Note: the PDK is modified. The flow below ran on IHP SG13G2 with a modified .lib file, in which the cells' delays, pin capacitances and power were randomly rescaled. The results are therefore not those of the original IHP SG13G2. The other PDK files (.lef, .gds, wire RC) are unchanged.

### src/rtl/axis_fifo_reg_if.sv
`default_nettype none
// ============================================================================
//  Module   : axis_fifo_reg_if
//  Purpose  : AXI-Stream bundle (tdata/tkeep/tlast/tvalid/tready) shared by
//             the slave and master sides of axis_fifo_reg.
//  Modports : master - drives tdata/tkeep/tlast/tvalid, receives tready
//             slave  - receives tdata/tkeep/tlast/tvalid, drives tready
//  Revision : 1.0 - initial release
// ============================================================================
interface axis_fifo_reg_if #(
    parameter int PAR_WDATA_BYTE = 2
);
    logic [8*PAR_WDATA_BYTE-1:0] tdata;
    logic [PAR_WDATA_BYTE-1:0]   tkeep;
    logic                        tlast;
    logic                        tvalid;
    logic                        tready;

    modport master (
        output tdata,
        output tkeep,
        output tlast,
        output tvalid,
        input  tready
    );

    modport slave (
        input  tdata,
        input  tkeep,
        input  tlast,
        input  tvalid,
        output tready
    );
endinterface
`default_nettype wire

### src/rtl/axis_fifo_reg.sv
`default_nettype none
// ============================================================================
//  Module   : axis_fifo_reg
//  Purpose  : DEPTH-entry registered AXI-Stream buffer carrying tdata, tkeep
//             and tlast, with fill-level, almost-full and stored-packet-count
//             status and a synchronous flush. No combinational path exists
//             between the slave and master sides.
//  Ports    : aclk        - clock, rising edge
//             areset      - asynchronous active-high reset
//             flush       - synchronous flush of all contents
//             s_axis      - AXI-Stream input  (slave modport)
//             m_axis      - AXI-Stream output (master modport)
//             level       - number of stored beats
//             almost_full - level >= PAR_AFULL
//             pkt_cnt     - number of stored beats with tlast = 1
//  Revision : 1.0 - initial release
// ============================================================================
module axis_fifo_reg #(
    parameter int PAR_WDATA_BYTE = 2,
    parameter int PAR_DEPTH      = 4,
    parameter int PAR_AFULL      = 3
) (
    input  wire logic                           aclk,
    input  wire logic                           areset,
    input  wire logic                           flush,
    axis_fifo_reg_if.slave                      s_axis,
    axis_fifo_reg_if.master                     m_axis,
    output logic [$clog2(PAR_DEPTH+1)-1:0]      level,
    output logic                                almost_full,
    output logic [$clog2(PAR_DEPTH+1)-1:0]      pkt_cnt
);
    localparam int c_DW = 8 * PAR_WDATA_BYTE;
    localparam int c_KW = PAR_WDATA_BYTE;
    localparam int c_AW = $clog2(PAR_DEPTH);
    localparam int c_LW = $clog2(PAR_DEPTH + 1);

    // Storage (not reset; validity is tracked by the pointers alone)
    logic [c_DW-1:0] r_mem_data [PAR_DEPTH];
    logic [c_KW-1:0] r_mem_keep [PAR_DEPTH];
    logic            r_mem_last [PAR_DEPTH];

    // Pointers carry one extra wrap bit to distinguish full from empty
    logic [c_AW:0]   r_wr_ptr;
    logic [c_AW:0]   r_rd_ptr;
    logic [c_LW-1:0] r_level;
    logic [c_LW-1:0] r_pkt_cnt;
    logic            r_afull;
    logic            r_tready;

    logic            w_empty;
    logic            w_push;
    logic            w_pop;
    logic            w_push_last;
    logic            w_pop_last;
    logic [c_AW:0]   w_wr_nxt;
    logic [c_AW:0]   w_rd_nxt;
    logic [c_LW-1:0] w_level_nxt;
    logic [c_LW-1:0] w_pkt_nxt;
    logic            w_full_nxt;

    assign w_empty = (r_wr_ptr == r_rd_ptr);

    // Handshakes are qualified only by registered state, so tready never
    // depends on m_axis.tready and tvalid never depends on s_axis.
    assign w_push      = s_axis.tvalid & r_tready;
    assign w_pop       = ~w_empty & m_axis.tready;
    assign w_push_last = w_push & s_axis.tlast;
    assign w_pop_last  = w_pop & m_axis.tlast;

    always_comb begin
        w_wr_nxt    = r_wr_ptr + (c_AW+1)'(w_push);
        w_rd_nxt    = r_rd_ptr + (c_AW+1)'(w_pop);
        w_level_nxt = r_level + c_LW'(w_push) - c_LW'(w_pop);
        w_pkt_nxt   = r_pkt_cnt + c_LW'(w_push_last) - c_LW'(w_pop_last);
        w_full_nxt  = (w_wr_nxt[c_AW-1:0] == w_rd_nxt[c_AW-1:0]) &&
                      (w_wr_nxt[c_AW] != w_rd_nxt[c_AW]);
    end

    always_ff @(posedge aclk or posedge areset) begin
        if (areset) begin
            r_wr_ptr  <= '0;
            r_rd_ptr  <= '0;
            r_level   <= '0;
            r_pkt_cnt <= '0;
            r_afull   <= 1'b0;
            r_tready  <= 1'b0;
        end else if (flush) begin
            // Flush wins over any push or pop offered in the same cycle
            r_wr_ptr  <= '0;
            r_rd_ptr  <= '0;
            r_level   <= '0;
            r_pkt_cnt <= '0;
            r_afull   <= 1'b0;
            r_tready  <= 1'b1;
        end else begin
            r_wr_ptr  <= w_wr_nxt;
            r_rd_ptr  <= w_rd_nxt;
            r_level   <= w_level_nxt;
            r_pkt_cnt <= w_pkt_nxt;
            r_afull   <= (w_level_nxt >= c_LW'(PAR_AFULL));
            r_tready  <= ~w_full_nxt;
        end
    end

    always_ff @(posedge aclk) begin
        if (w_push && !flush) begin
            r_mem_data[r_wr_ptr[c_AW-1:0]] <= s_axis.tdata;
            r_mem_keep[r_wr_ptr[c_AW-1:0]] <= s_axis.tkeep;
            r_mem_last[r_wr_ptr[c_AW-1:0]] <= s_axis.tlast;
        end
    end

    assign s_axis.tready = r_tready;
    assign m_axis.tvalid = ~w_empty;
    assign m_axis.tdata  = r_mem_data[r_rd_ptr[c_AW-1:0]];
    assign m_axis.tkeep  = r_mem_keep[r_rd_ptr[c_AW-1:0]];
    assign m_axis.tlast  = r_mem_last[r_rd_ptr[c_AW-1:0]];

    assign level       = r_level;
    assign almost_full = r_afull;
    assign pkt_cnt     = r_pkt_cnt;
endmodule
`default_nettype wire

### src/flat_wrapper.sv
// flat-port wrapper written by rule: the top's interface ports become plain ports
module axis_fifo_reg_flat 
#(
    parameter int PAR_WDATA_BYTE = 2,
    parameter int PAR_DEPTH      = 4,
    parameter int PAR_AFULL      = 3
)
  (aclk, areset, flush, level, almost_full, pkt_cnt, s_axis_tdata, s_axis_tkeep, s_axis_tlast, s_axis_tvalid, s_axis_tready, m_axis_tdata, m_axis_tkeep, m_axis_tlast, m_axis_tvalid, m_axis_tready);
  axis_fifo_reg_if #(.PAR_WDATA_BYTE(PAR_WDATA_BYTE)) s_axis_i ();
  axis_fifo_reg_if #(.PAR_WDATA_BYTE(PAR_WDATA_BYTE)) m_axis_i ();
  input  wire logic aclk;
  input  wire logic areset;
  input  wire logic flush;
  output logic [$clog2(PAR_DEPTH+1)-1:0] level;
  output logic almost_full;
  output logic [$clog2(PAR_DEPTH+1)-1:0] pkt_cnt;
  input wire logic [$bits(s_axis_i.tdata)-1:0] s_axis_tdata;
  input wire logic [$bits(s_axis_i.tkeep)-1:0] s_axis_tkeep;
  input wire logic [$bits(s_axis_i.tlast)-1:0] s_axis_tlast;
  input wire logic [$bits(s_axis_i.tvalid)-1:0] s_axis_tvalid;
  output wire logic [$bits(s_axis_i.tready)-1:0] s_axis_tready;
  output wire logic [$bits(m_axis_i.tdata)-1:0] m_axis_tdata;
  output wire logic [$bits(m_axis_i.tkeep)-1:0] m_axis_tkeep;
  output wire logic [$bits(m_axis_i.tlast)-1:0] m_axis_tlast;
  output wire logic [$bits(m_axis_i.tvalid)-1:0] m_axis_tvalid;
  input wire logic [$bits(m_axis_i.tready)-1:0] m_axis_tready;
  assign s_axis_i.tdata = s_axis_tdata;
  assign s_axis_i.tkeep = s_axis_tkeep;
  assign s_axis_i.tlast = s_axis_tlast;
  assign s_axis_i.tvalid = s_axis_tvalid;
  assign s_axis_tready = s_axis_i.tready;
  assign m_axis_tdata = m_axis_i.tdata;
  assign m_axis_tkeep = m_axis_i.tkeep;
  assign m_axis_tlast = m_axis_i.tlast;
  assign m_axis_tvalid = m_axis_i.tvalid;
  assign m_axis_i.tready = m_axis_tready;
  axis_fifo_reg #(.PAR_WDATA_BYTE(PAR_WDATA_BYTE), .PAR_DEPTH(PAR_DEPTH), .PAR_AFULL(PAR_AFULL)) u_core (.aclk(aclk), .areset(areset), .flush(flush), .s_axis(s_axis_i), .m_axis(m_axis_i), .level(level), .almost_full(almost_full), .pkt_cnt(pkt_cnt));
endmodule
### config.mk
export PLATFORM = ihp-sg13g2
export DESIGN_NAME = axis_fifo_reg_flat
export DESIGN_NICKNAME = d
export VERILOG_FILES = /design/src/rtl/axis_fifo_reg_if.sv /design/src/rtl/axis_fifo_reg.sv /design/src/flat_wrapper.sv
export SDC_FILE = /design/constraint.sdc
export NUM_CORES = 1
export LEC_CHECK = 0
export ABC_AREA = 1
export BUFFER_PORTS_ARGS = -buffer_cell sg13g2_buf_2
export CAP_MARGIN = 10
export CORE_ASPECT_RATIO = 0.7
export CORE_MARGIN = 22
export CORE_UTILIZATION = 58
export CTS_CLUSTER_DIAMETER = 80
export CTS_CLUSTER_SIZE = 7
export DETAILED_ROUTE_END_ITERATION = 6
export LIB_FILES = /design/modified/sg13g2_stdcell_typ_1p20V_25C.lib
export PLACE_DENSITY_LB_ADDON = 0.3
export RECOVER_POWER = 50
export SLEW_MARGIN = 20
export SYNTH_ARGS = -nofsm -noshare
export SYNTH_HDL_FRONTEND = slang
export SYNTH_SLANG_ARGS = --single-unit
### constraint.sdc
create_clock -name aclk -period 1.2 [get_ports aclk]
set_clock_uncertainty 0.2 [all_clocks]
set_input_delay 0.06 -clock aclk [delete_from_list [all_inputs] [get_ports aclk]]
set_output_delay 0.06 -clock aclk [all_outputs]
set_load 0.02 [all_outputs]
### ihp-sg13g2_excerpts/config.mk
# From ihp-sg13g2/config.mk (excerpt)
# A value set with ?= is a default, which the design's own settings replace.
export DONT_USE_CELLS += \
sg13g2_lgcp_1 \
sg13g2_sighold \
sg13g2_slgcp_1 \
sg13g2_dfrbp_2
export IO_PLACER_V ?= Metal2
export IO_PLACER_H ?= Metal3
export CORE_MARGIN ?= 17.5
export PLACE_DENSITY ?= 0.65
export MIN_ROUTING_LAYER    ?= Metal2
export MAX_ROUTING_LAYER    ?= Metal5
### ihp-sg13g2_excerpts/tech.lef
# From ihp-sg13g2/lef/sg13g2_tech.lef (excerpt)
LAYER Metal1
  TYPE ROUTING ;
  DIRECTION HORIZONTAL ;
  PITCH 0.42 ;
  WIDTH 0.16 ;
END Metal1
LAYER Metal2
  TYPE ROUTING ;
  DIRECTION VERTICAL ;
  PITCH 0.48 ;
  WIDTH 0.20 ;
END Metal2
LAYER Metal3
  TYPE ROUTING ;
  DIRECTION HORIZONTAL ;
  PITCH 0.42 ;
  WIDTH 0.20 ;
END Metal3
LAYER Metal4
  TYPE ROUTING ;
  DIRECTION VERTICAL ;
  PITCH 0.48 ;
  WIDTH 0.20 ;
END Metal4
LAYER Metal5
  TYPE ROUTING ;
  DIRECTION HORIZONTAL ;
  PITCH 0.42 ;
  WIDTH 0.20 ;
END Metal5
# From ihp-sg13g2/lef/sg13g2_stdcell.lef (excerpt)
SITE CoreSite
  CLASS CORE ;
  SIZE 0.48 BY 3.78 ;
END CoreSite
### ihp-sg13g2_excerpts/setRC.tcl
# From ihp-sg13g2/setRC.tcl (excerpt)
# Resistance in kohm and capacitance in pF, per um of wire. Final timing uses extracted values instead.
set_layer_rc -layer Metal2 -resistance 2.53519E-03 -capacitance 1.69121E-04
set_layer_rc -layer Metal3 -resistance 1.54329E-03 -capacitance 1.82832E-04
set_layer_rc -layer Metal4 -resistance 6.31424E-04 -capacitance 1.66454E-04
set_layer_rc -layer Metal5 -resistance 6.84051E-04 -capacitance 8.57431E-05
set_wire_rc -signal -resistance 2.07259E-03 -capacitance 1.73072E-04
set_wire_rc -clock -resistance 2.48603E-03 -capacitance 1.44812E-04
### ihp-sg13g2_excerpts/modified/cells.lib
/* modified .lib (not the original values) */
/* An excerpt, not the whole library; the values are the modified ones that the flow read. It holds,
   for a selection of cell families, the type with the most total area after synthesis. Some cells
   of the worst setup path after synthesis are included. Some of that path's arcs have their delay
   table, with only the index points near the path's slews and loads. Where several tables fit an
   arc's edges, the slowest sets its delay; tables that set no delay on this path are left out.
   Further tables are examples, with their first few index points only. Other cells, attributes and
   tables are omitted. */
/* /design/modified/sg13g2_stdcell_typ_1p20V_25C.lib (modified) */
library (sg13g2_stdcell_typ_1p20V_25C) {
  delay_model : table_lookup;
  capacitive_load_unit (1,pf);
  leakage_power_unit : "1pW";
  time_unit : "1ns";
  voltage_unit : "1V";
  input_threshold_pct_fall : 50;
  input_threshold_pct_rise : 50;
  nom_voltage : 1.2;
  output_threshold_pct_fall : 50;
  output_threshold_pct_rise : 50;
  slew_lower_threshold_pct_fall : 20;
  slew_lower_threshold_pct_rise : 20;
  slew_upper_threshold_pct_fall : 80;
  slew_upper_threshold_pct_rise : 80;
  power_lut_template (POWER_7x7ds1) {
    variable_1 : input_transition_time;
    variable_2 : total_output_net_capacitance;
  }
  lu_table_template (TIMING_DELAY_7x7ds1) {
    variable_1 : input_net_transition;
    variable_2 : total_output_net_capacitance;
  }
  power_lut_template (passive_POWER_7x1ds1) {
    variable_1 : input_transition_time;
  }
  cell (sg13g2_a21oi_1) {
    area : 9.072;
    cell_leakage_power : 111.043;
    pin (Y) {
      direction : "output";
      function : "!((A1*A2)+B1)";
      timing () {
        related_pin : "A1";
        timing_sense : negative_unate;
        timing_type : combinational;
        cell_rise (TIMING_DELAY_7x7ds1) {
          index_1 ("0.0186, 0.0966, 0.174");
          index_2 ("0.001, 0.0234, 0.039");
          values ( \
            "0.0417501, 0.159046, 0.239175", \
            "0.0646565, 0.187934, 0.268441", \
            "0.0771956, 0.212222, 0.293753" \
          );
        }
      }
    }
    pin (A1) {
      direction : "input";
      capacitance : 0.00340573;
    }
    pin (A2) {
      direction : "input";
      capacitance : 0.00344592;
    }
    pin (B1) {
      direction : "input";
      capacitance : 0.00325247;
    }
  }
  cell (sg13g2_and2_1) {
    area : 9.072;
    cell_leakage_power : 251.826;
    pin (X) {
      direction : "output";
      function : "(A*B)";
      timing () {
        related_pin : "A";
        timing_sense : positive_unate;
        timing_type : combinational;
        cell_rise (TIMING_DELAY_7x7ds1) {
          index_1 ("0.0186, 0.0966, 0.174");
          index_2 ("0.001, 0.0234, 0.039");
          values ( \
            "0.0656345, 0.133731, 0.176997", \
            "0.0975023, 0.166563, 0.209753", \
            "0.118415, 0.188293, 0.231708" \
          );
        }
      }
    }
    pin (A) {
      direction : "input";
      capacitance : 0.00236458;
    }
    pin (B) {
      direction : "input";
      capacitance : 0.00235859;
    }
  }
  cell (sg13g2_buf_1) {
    area : 7.2576;
    cell_leakage_power : 164.372;
    pin (X) {
      direction : "output";
      function : "A";
    }
    pin (A) {
      direction : "input";
      capacitance : 0.00248973;
    }
  }
  cell (sg13g2_buf_4) {
    area : 14.5152;
    pin (X) {
      direction : "output";
      function : "A";
      timing () {
        related_pin : "A";
        timing_sense : positive_unate;
        timing_type : combinational;
        cell_rise (TIMING_DELAY_7x7ds1) {
          index_1 ("0.0186, 0.0966, 0.174");
          index_2 ("0.001, 0.0936, 0.156");
          values ( \
            "0.0432262, 0.0893479, 0.116201", \
            "0.0686628, 0.115506, 0.14222", \
            "0.0866621, 0.135014, 0.161624" \
          );
        }
      }
    }
    pin (A) {
      direction : "input";
      capacitance : 0.00407237;
    }
  }
  cell (sg13g2_dfrbpq_1) {
    area : 48.9888;
    cell_leakage_power : 622.83;
    pin (Q) {
      direction : "output";
      function : "IQ";
      timing () {
        related_pin : "CLK";
        timing_sense : non_unate;
        timing_type : rising_edge;
        cell_rise (TIMING_DELAY_7x7ds1) {
          index_1 ("0.0186, 0.0966, 0.174");
          index_2 ("0.001, 0.0234, 0.039");
          values ( \
            "0.106292, 0.150658, 0.180113", \
            "0.13184, 0.176597, 0.206131", \
            "0.149295, 0.19397, 0.223496" \
          );
        }
      }
    }
    pin (CLK) {
      direction : "input";
      capacitance : 0.00296356;
      internal_power () {
        rise_power (passive_POWER_7x1ds1) {
          index_1 ("0.0186, 0.0966, 0.174");
          values ( \
            "0.00972118, 0.00938124, 0.00940447" \
          );
        }
      }
    }
    pin (D) {
      direction : "input";
      capacitance : 0.00151899;
    }
    pin (RESET_B) {
      direction : "input";
      capacitance : 0.00544273;
    }
    ff (IQ,IQN) {
      clear : "RESET_B'";
      clocked_on : "CLK";
      next_state : "D";
    }
  }
  cell (sg13g2_inv_1) {
    area : 5.4432;
    cell_leakage_power : 64.2633;
    pin (Y) {
      direction : "output";
      function : "!(A)";
    }
    pin (A) {
      direction : "input";
      capacitance : 0.0025807;
    }
  }
  cell (sg13g2_inv_2) {
    area : 7.2576;
    pin (Y) {
      direction : "output";
      function : "!(A)";
      timing () {
        related_pin : "A";
        timing_sense : negative_unate;
        timing_type : combinational;
        cell_rise (TIMING_DELAY_7x7ds1) {
          index_1 ("0.0186, 0.0966, 0.174");
          index_2 ("0.001, 0.0468");
          values ( \
            "0.0193123, 0.0910463", \
            "0.0363566, 0.136853", \
            "0.0446326, 0.172913" \
          );
        }
      }
    }
    pin (A) {
      direction : "input";
      capacitance : 0.00510739;
    }
  }
  cell (sg13g2_nand2_1) {
    area : 7.2576;
    cell_leakage_power : 76.3709;
    pin (Y) {
      direction : "output";
      function : "!(A*B)";
      internal_power () {
        related_pin : "B";
        rise_power (POWER_7x7ds1) {
          index_1 ("0.0186, 0.0966, 0.174");
          index_2 ("0.001, 0.0234");
          values ( \
            "0.00180306, 0.00193944", \
            "0.00166205, 0.00181361", \
            "0.00176959, 0.00175661" \
          );
        }
      }
    }
    pin (A) {
      direction : "input";
      capacitance : 0.00268391;
    }
    pin (B) {
      direction : "input";
      capacitance : 0.00276965;
    }
  }
  cell (sg13g2_nand2_2) {
    area : 10.8864;
    pin (Y) {
      direction : "output";
      function : "!(A*B)";
      timing () {
        related_pin : "A";
        timing_sense : negative_unate;
        timing_type : combinational;
        cell_fall (TIMING_DELAY_7x7ds1) {
          index_1 ("0.0186, 0.0966");
          index_2 ("0.001, 0.0468, 0.078");
          values ( \
            "0.0308125, 0.142621, 0.216433", \
            "0.0540173, 0.188572, 0.263282" \
          );
        }
      }
    }
    pin (A) {
      direction : "input";
      capacitance : 0.00520021;
    }
    pin (B) {
      direction : "input";
      capacitance : 0.00531321;
    }
  }
  cell (sg13g2_nor2_1) {
    area : 7.2576;
    cell_leakage_power : 126.873;
    pin (Y) {
      direction : "output";
      function : "!(A+B)";
      timing () {
        related_pin : "A";
        timing_sense : negative_unate;
        timing_type : combinational;
        cell_rise (TIMING_DELAY_7x7ds1) {
          index_1 ("0.0186, 0.0966");
          index_2 ("0.001, 0.0234");
          values ( \
            "0.0419479, 0.172917", \
            "0.0656106, 0.20404" \
          );
        }
      }
    }
    pin (A) {
      direction : "input";
      capacitance : 0.00343597;
    }
    pin (B) {
      direction : "input";
      capacitance : 0.00329854;
    }
  }
  cell (sg13g2_o21ai_1) {
    area : 9.072;
    cell_leakage_power : 144.37;
    pin (Y) {
      direction : "output";
      function : "!((A1+A2)*B1)";
      timing () {
        related_pin : "A1";
        timing_sense : negative_unate;
        timing_type : combinational;
        cell_rise (TIMING_DELAY_7x7ds1) {
          index_1 ("0.0186, 0.0966, 0.174");
          index_2 ("0.001, 0.0234, 0.039");
          values ( \
            "0.043447, 0.145358, 0.21514", \
            "0.0619764, 0.166421, 0.236387", \
            "0.0740246, 0.184447, 0.254669" \
          );
        }
      }
      internal_power () {
        related_pin : "B1";
        rise_power (POWER_7x7ds1) {
          index_1 ("0.0186, 0.0966");
          index_2 ("0.001, 0.0234");
          values ( \
            "0.00214041, 0.00278949", \
            "0.00194658, 0.00249118" \
          );
        }
      }
    }
    pin (A1) {
      direction : "input";
      capacitance : 0.00276467;
    }
    pin (A2) {
      direction : "input";
      capacitance : 0.00273929;
    }
    pin (B1) {
      direction : "input";
      capacitance : 0.0026319;
    }
  }
  cell (sg13g2_or2_1) {
    area : 9.072;
    cell_leakage_power : 209.109;
    pin (X) {
      direction : "output";
      function : "(A+B)";
      timing () {
        related_pin : "A";
        timing_sense : positive_unate;
        timing_type : combinational;
        cell_rise (TIMING_DELAY_7x7ds1) {
          index_1 ("0.0186, 0.0966, 0.174");
          index_2 ("0.001, 0.0234, 0.039");
          values ( \
            "0.0501664, 0.108883, 0.147539", \
            "0.0832421, 0.142425, 0.181127", \
            "0.104572, 0.164529, 0.203195" \
          );
        }
      }
    }
    pin (A) {
      direction : "input";
      capacitance : 0.00239469;
    }
    pin (B) {
      direction : "input";
      capacitance : 0.00222821;
    }
  }
  cell (sg13g2_tiehi) {
    area : 7.2576;
    cell_leakage_power : 113.81;
    pin (L_HI) {
      direction : "output";
      function : "1";
    }
  }
  cell (sg13g2_xnor2_1) {
    area : 14.5152;
    cell_leakage_power : 266.831;
    pin (Y) {
      direction : "output";
      function : "!(A^B)";
      timing () {
        related_pin : "B";
        timing_sense : positive_unate;
        timing_type : combinational;
        when : "A";
        cell_rise (TIMING_DELAY_7x7ds1) {
          index_1 ("0.0186, 0.0966, 0.174");
          index_2 ("0.001, 0.0234");
          values ( \
            "0.0578611, 0.114662", \
            "0.0852814, 0.143363", \
            "0.103427, 0.162268" \
          );
        }
      }
      timing () {
        related_pin : "B";
        timing_sense : non_unate;
        timing_type : combinational;
        cell_rise (TIMING_DELAY_7x7ds1) {
          index_1 ("0.0186, 0.0966");
          index_2 ("0.001, 0.0234, 0.039");
          values ( \
            "0.040069, 0.153178, 0.229698", \
            "0.0641232, 0.18379, 0.260556" \
          );
        }
      }
    }
    pin (A) {
      direction : "input";
      capacitance : 0.00444121;
    }
    pin (B) {
      direction : "input";
      capacitance : 0.00401976;
    }
  }
}
(results with the modified .lib)
After elaboration in Yosys (flattened, before gate mapping)
Memory sizes are Yosys's and may differ from the RTL's.
Cells that the tools add are included.
- bits of input ports: 24
- register bits: 14
- memory bits (writable): 76
- output and inout port bits: 28
- memories kept: 3
- logic and storage cells: 36
- memory list (name ; depth ; bits a word ; rd ports ; clocked after memory_dff ; write ports ; line ; source):
    u_core.r_mem_data ; 4 ; 16 ; 1 ; 0 ; 1 ; axis_fifo_reg.sv:38 ; logic [c_DW-1:0] r_mem_data [PAR_DEPTH];
    u_core.r_mem_keep ; 4 ; 2 ; 1 ; 0 ; 1 ; axis_fifo_reg.sv:39 ; logic [c_KW-1:0] r_mem_keep [PAR_DEPTH];
    u_core.r_mem_last ; 4 ; 1 ; 1 ; 0 ; 1 ; axis_fifo_reg.sv:40 ; logic r_mem_last [PAR_DEPTH];
- $lt $le $gt $ge: 1
- $add $sub $neg: 6
- eq/ne operators: 3
- multiplexer cells: 8
- reductions and logical operators: 3
- bitwise gates (word level): 6
- operators with widths (kind ; count):
    3-bit by 1-bit adder with 3-bit output ; 4
    3-bit two-way mux ; 4
    3-bit by 1-bit subtractor with 3-bit output ; 2
    1-bit AND ; 4
    1-bit two-way mux ; 4
    3-bit equality test ; 1
    3-bit by 2-bit greater-or-equal comparator with 1-bit output, second input constant ; 1
    2-bit equality test ; 1
    1-bit logical AND ; 2
    1-bit inverter ; 2
    1-bit logical NOT ; 1
    1-bit inequality test ; 1

Logic depth before layout (Yosys ltp)
- depth in word-level cells: 8
- gate-level depth with buffers: 12
- depth with buffers taken out: 11

Worst setup path after synthesis
No wires, ideal clock.
- path type: reg2reg
- start point: register u_core.r_rd_ptr[1]
- end point: register u_core.r_afull (netlist: u_core.almost_full)
- path slack: 0.166 ns
- setup time: 0.081 ns
- required time: 0.919 ns
- cell stages (with the launch flop): 11
- data arrival time: 0.754 ns
- cells stage by stage: dfrbpq_1 > xnor2_1 > o21ai_1 > o21ai_1 > buf_4 > xnor2_1 > nand2_2 > o21ai_1 > nand2_2 > inv_2 > o21ai_1
- word-level cells in the longest chain between the ends: 6
- RTL lines (item ; line ; source):
    start, declared ; axis_fifo_reg.sv:44 ; logic [c_AW:0] r_rd_ptr;
    start signal, assigned ; axis_fifo_reg.sv:97 ; r_rd_ptr <= w_rd_nxt;
    3-bit equality test ; axis_fifo_reg.sv:61 ; assign w_empty = (r_wr_ptr == r_rd_ptr);
    1-bit inverter ; axis_fifo_reg.sv:66 ; assign w_pop = ~w_empty & m_axis.tready;
    1-bit AND ; axis_fifo_reg.sv:66 ;
    3-bit by 1-bit subtractor with 3-bit output ; axis_fifo_reg.sv:73 ; w_level_nxt = r_level + c_LW'(w_push) - c_LW'(w_pop);
    3-bit by 2-bit greater-or-equal comparator with 1-bit output ; axis_fifo_reg.sv:100 ; r_afull <= (w_level_nxt >= c_LW'(PAR_AFULL));
    1-bit two-way mux ; axis_fifo_reg.sv:87 ; end else if (flush) begin
    end signal, assigned ; axis_fifo_reg.sv:100 ;
    end, declared ; axis_fifo_reg.sv:47 ; logic r_afull;
No other way between the ends.

Worst setup path in the final report
- start point: register u_core.r_wr_ptr[2]
- end point: register u_core.r_afull (netlist: u_core.almost_full)
- word-level cells in the longest chain between the ends: 6
- RTL lines (item ; line ; source):
    start, declared ; axis_fifo_reg.sv:43 ; logic [c_AW:0] r_wr_ptr;
    start signal, assigned ; axis_fifo_reg.sv:96 ; r_wr_ptr <= w_wr_nxt;
    3-bit equality test ; axis_fifo_reg.sv:61 ;
    1-bit inverter ; axis_fifo_reg.sv:66 ;
    1-bit AND ; axis_fifo_reg.sv:66 ;
    3-bit by 1-bit subtractor with 3-bit output ; axis_fifo_reg.sv:73 ;
    3-bit by 2-bit greater-or-equal comparator with 1-bit output ; axis_fifo_reg.sv:100 ;
    1-bit two-way mux ; axis_fifo_reg.sv:87 ;
No other way between the ends.

The excerpt's cells in the synthesized netlist
- cells by type (library cell ; count ; area (um^2)):
    dfrbpq_1 ; 90 ; 4409.0
    nand2_1 ; 121 ; 878.2
    o21ai_1 ; 92 ; 834.6
    a21oi_1 ; 39 ; 353.8
    xnor2_1 ; 14 ; 203.2
    inv_1 ; 34 ; 185.1
    buf_1 ; 25 ; 181.4
    nor2_1 ; 13 ; 94.3
    and2_1 ; 4 ; 36.3
    nand2_2 ; 2 ; 21.8
    buf_4 ; 1 ; 14.5
    or2_1 ; 1 ; 9.1
    inv_2 ; 1 ; 7.3
    tiehi ; 1 ; 7.3
    other types (13) ; 35 ; 385.8
    all cells ; 473 ; 7621.6

Cell delays on the worst setup path before layout
No wires, ideal clock.
- path type: reg2reg
- clock arrival at the launching flip-flop: 0.0000 ns
- arc by arc (library cell ; pins ; edges ; input transition (ns) ; fanout ; output load (pF) ; cell delay (ns) ; arrival at the output (ns)):
    dfrbpq_1 ; CLK to Q ; rise to rise ; 0.0000 ; 5 ; 0.0228 ; 0.1432 ; 0.1432
    xnor2_1 ; B to Y ; rise to rise ; 0.0685 ; 1 ; 0.0027 ; 0.0798 ; 0.2230
    o21ai_1 ; B1 to Y ; rise to fall ; 0.0517 ; 2 ; 0.0048 ; 0.0368 ; 0.2598
    o21ai_1 ; A2 to Y ; fall to rise ; 0.0327 ; 1 ; 0.0042 ; 0.0564 ; 0.3162
    buf_4 ; A to X ; rise to rise ; 0.0522 ; 8 ; 0.0274 ; 0.0674 ; 0.3836
    xnor2_1 ; B to Y ; rise to rise ; 0.0276 ; 2 ; 0.0082 ; 0.0794 ; 0.4630
    nand2_2 ; A to Y ; rise to fall ; 0.0864 ; 4 ; 0.0113 ; 0.0807 ; 0.5437
    o21ai_1 ; A1 to Y ; fall to rise ; 0.0631 ; 2 ; 0.0082 ; 0.0871 ; 0.6308
    nand2_2 ; A to Y ; rise to fall ; 0.0792 ; 1 ; 0.0050 ; 0.0602 ; 0.6910
    inv_2 ; A to Y ; fall to rise ; 0.0430 ; 2 ; 0.0063 ; 0.0340 ; 0.7250
    o21ai_1 ; A2 to Y ; rise to fall ; 0.0269 ; 1 ; 0.0015 ; 0.0286 ; 0.7536
- data arrival time: 0.7536 ns
- required time: 0.9193 ns
- path slack: 0.1657 ns

(results with the modified .lib)
==> impl_metrics.sql <==
INSERT INTO impl_metrics (metric_group, metric, value, unit) VALUES
('floorplan', 'fp-row-count', '25', ''),
('synthesis', 'synth_cells', '473', ''),
('floorplan', 'design.core.area', '12900', 'µm²'),
('global_routing', 'grt_use_metal3', '12.4', '%'),
('timing', 'timing.final.max_slew_violations', '0', ''),
('final_layout', 'antenna_cells', '0', ''),
('global_routing', 'grt_use_total', '7.78', '%'),
('timing', 'relSlewSlack', '91.1', '%'),
('detailed_routing', 'drt-total-wl', '14.3', 'mm'),
('timing', 'worstMarginPinSlew', '0.224', 'ns'),
('pwr', 'power_per_cell_area', '886', 'nW/µm²'),
('outcome', 'failing_checks', 'fanout limit', ''),
('clock_tree', 'ctsLongestPathBuffers', '2', ''),
('place', 'gp_congestion', '0.496', ''),
('final_layout', 'mostFrequentLayoutCells', 'nand2_1 (116), o21ai_1 (92), dfrbpq_1 (86)', ''),
('synthesis', 'yosysUniqueCellTypes', '27', ''),
('pwr', 'power.leakage', '0.438', 'µW'),
('final_layout', 'syn2layout_area_growth', '26.6', '%'),
('timing', 'grt_setup_unrepaired', 'true', ''),
('global_routing', 'number_of_antenna_violations_at_the_first_check_in_global_routing', '0', ''),
('synthesis', 'synth.cell_area', '7620', 'µm²'),
('detailed_routing', 'initialDrtViolationCount', '260', ''),
('place', 'place.port_buffers', '51', ''),
('final_layout', 'fin_nets', '687', ''),
('global_routing', 'grt_pass1_vias', '3710', ''),
('floorplan', 'die_width', '181', 'µm'),
('setup_path', 'critPathRequiredTime', '1.12', 'ns'),
('timing', 'fmax', '859', 'MHz'),
('floorplan', 'floorplan.io_pins', '52', ''),
('timing', 'fin_crit', '1.16', 'ns'),
('detailed_routing', 'drt_pass1_iterations', '4', ''),
('outcome', 'run_status', 'finished, violations left', ''),
('place', 'placed_cell_area', '8740', 'µm²'),
('clock_tree', 'clock_latency', '0.20', 'ns'),
('detailed_routing', 'ant_nets', '0', ''),
('clock_tree', 'tritoncts_clock_tree', 'built', ''),
('setup_path', 'crit_fanout', '4', ''),
('pwr', 'design_power_total', '8550', 'µW'),
('job', 'maxCapViolCount', '0', ''),
('setup_path', 'crit_path_start_kind', 'register', ''),
('floorplan', 'die-area', '25300', 'µm²'),
('global_routing', 'gr-total-overflow', '0', ''),
('final_layout', 'n_fill_cell', '569', ''),
('timing', 'final_hold_viol_count', '0', ''),
('clock_tree', 'clkSinkCount', '90', ''),
('detailed_routing', 'num_vias', '3682', ''),
('min_path', 'hold_class', 'register to register', ''),
('place', 'detailedPlacementHpwl', '10.6', 'mm'),
('global_routing', 'first_pass_grt_wire_length', '22.7', 'mm'),
('synthesis', 'synth.avg_cell_area', '16.1', 'µm²'),
('timing', 'setup_viol', '0', ''),
('clock_tree', 'cts.root.buffer_cell', 'buf_4', ''),
('pwr', 'worst_ir_drop_vdd', '0.0122', 'V'),
('timing', 'fin_worst_hold_slack', '0.00218', 'ns'),
('final_layout', 'final_layout_size_suffix_gt1_share', '14.4', '%'),
('clock_tree', 'htreeDepth', '4', ''),
('clock_tree', 'cts.clk_slew.worst_paths', '0.02', 'ns'),
('synthesis', 'synthesis.yosys.warnings', '1', ''),
('final_layout', 'final_common_cell', 'nand2_1', ''),
('floorplan', 'num_tap_cells', '0', ''),
('clock_tree', 'cts-buffers-inserted', '17', ''),
('synthesis', 'synth_sequential_area_ratio', '57.8', '%'),
('final_layout', 'fin_util', '74.7', '%'),
('detailed_routing', 'routed_via_density', '5.52', ''),
('floorplan', 'initial_core_util', '59.0', '%'),
('global_routing', 'top_usage_layer', 'Metal2', ''),
('setup_path', 'critPathArrivalTime', '1.08', 'ns'),
('global_routing', 'grt_max_degree', '17', ''),
('setup_path', 'endpoint_kind', 'register', ''),
('detailed_routing', 'route.detailed.wl_per_inst', '21.5', 'µm'),
('timing', 'pins_over_their_fanout_limit', '1', ''),
('floorplan', 'height_of_the_die', '140', 'µm'),
('synthesis', 'yosys_register_bits', '90', ''),
('final_layout', 'final_design_area_no_fill', '9650', 'µm²'),
('timing', 'post-route-period-util', '97.1', '%'),
('setup_path', 'critical_path_class', 'register to register', ''),
('global_routing', 'metal4_usage', '0.127', '%'),
('detailed_routing', 'detail_route.drc_violations', '0', ''),
('global_routing', 'grt.metal2_usage', '19.6', '%');
critical path: stages, from the launching register on:
cell and delay, ns:
dfrbpq_2 0.13, nand2_2 0.05, inv_2 0.03, o21ai_1 0.05, o21ai_1 0.08, buf_1 0.06
xnor2_1 0.12, nand2_2 0.11, o21ai_1 0.12, nand2_2 0.07, inv_2 0.04, o21ai_1 0.03
power breakdown:
part	switching, µW	internal (µW)
clock	783	983
combinational	1150	777
sequential	295	4560
final timing paths:
| check | from | endpoint | slack, ns | depth (start not counted) |
|---|---|---|---|---|
| hold / removal | u_core.r_mem_data[2][8] | u_core.r_mem_data[2][8] | 0.002 | 2 |
| setup reg to reg | u_core.r_wr_ptr[2] | u_core.almost_full | 0.04 | 11 |
| min in group asynchronous | areset | u_core.r_rd_ptr[0] | 0.20 | 3 |
| hold reg to reg | u_core.r_mem_data[2][8] | u_core.r_mem_data[2][8] | 0.002 | 2 |
| setup / recovery | u_core.r_wr_ptr[2] | u_core.almost_full | 0.04 | 11 |
| max in group asynchronous | areset | u_core.level[1] | 0.42 | 4 |
cell type report:
class	instances	area, µm²	area share [%]
flip-flops and latches	90	4420	45.8
multi-input cells	317	2790	28.9
tie cells	76	552	5.71
inverters	36	207	2.14
clock buffers	23	446	4.62
repair buffers	125	1240	12.9
cell families after synthesis:
kind of cell,after synthesis,share of synthesized area (%)
AND/OR/NAND/NOR,152,15.1
AO/OA/AOI/OAI,150,18.3
flip-flops,90,57.8
buffers and inverters,65,5.78
XOR/XNOR,15,2.86
other,1,0.0952
metal layers:
| metal | vias to the layer above | wire length [µm] |
|---|---|---|
| Metal1 | 1937 | - |
| Metal2 | 1635 | 7540 |
| Metal3 | 110 | 6160 |
| Metal4 | 0 | 617 |
| Metal5 | - | 0 |
synth_stat cells, drive strengths merged:
cell / count / area share (%)
nand3b: 1 / 0.17
nor2: 13 / 1.2
nand4: 2 / 0.29
nand2: 123 / 12
nand3: 1 / 0.12
xor2: 1 / 0.19
a21o: 1 / 0.17
or2: 1 / 0.12
nor2b: 2 / 0.24
nor3: 2 / 0.24
a21oi: 39 / 4.6
a22oi: 18 / 2.6
dfrbpq: 90 / 58
tiehi: 1 / 0.095
buf: 29 / 3.1
nand2b: 2 / 0.24
o21ai: 92 / 11
and3: 1 / 0.17
inv: 36 / 2.7
and2: 4 / 0.48
xnor2: 14 / 2.7
metrics by stage:
step,instances,setup slack (ns),TNS (ns)
floorplan,548,0.166,0
global placement,617,0.137,0
detailed placement,617,0.0194,0
CTS,663,0.0132,0
global route,667,-0.00480,-0.00839
finish,667,0.0353,0
state kept, by name (all words and copies together) (netlist names):
register / flops
u_core.r_mem_data: 64
u_core.r_mem_keep: 8
u_core.r_mem_last: 4
u_core.level: 3
u_core.pkt_cnt: 3
u_core.r_rd_ptr: 3
u_core.r_wr_ptr: 3
u_core.almost_full: 1
u_core.s_axis.tready: 1
repair_timing:
item / CTS / global route
cloned: 0 / 0
hold buffers: 23 / 0
setup endpoints to repair: 9 / 15
gates resized for setup: 5 / 19
setup buffers: 0 / 4
endpoints found under the hold margin: 91 / 0
pin swaps: 2 / 9
Note: power is estimated with default switching activity, not from simulation.
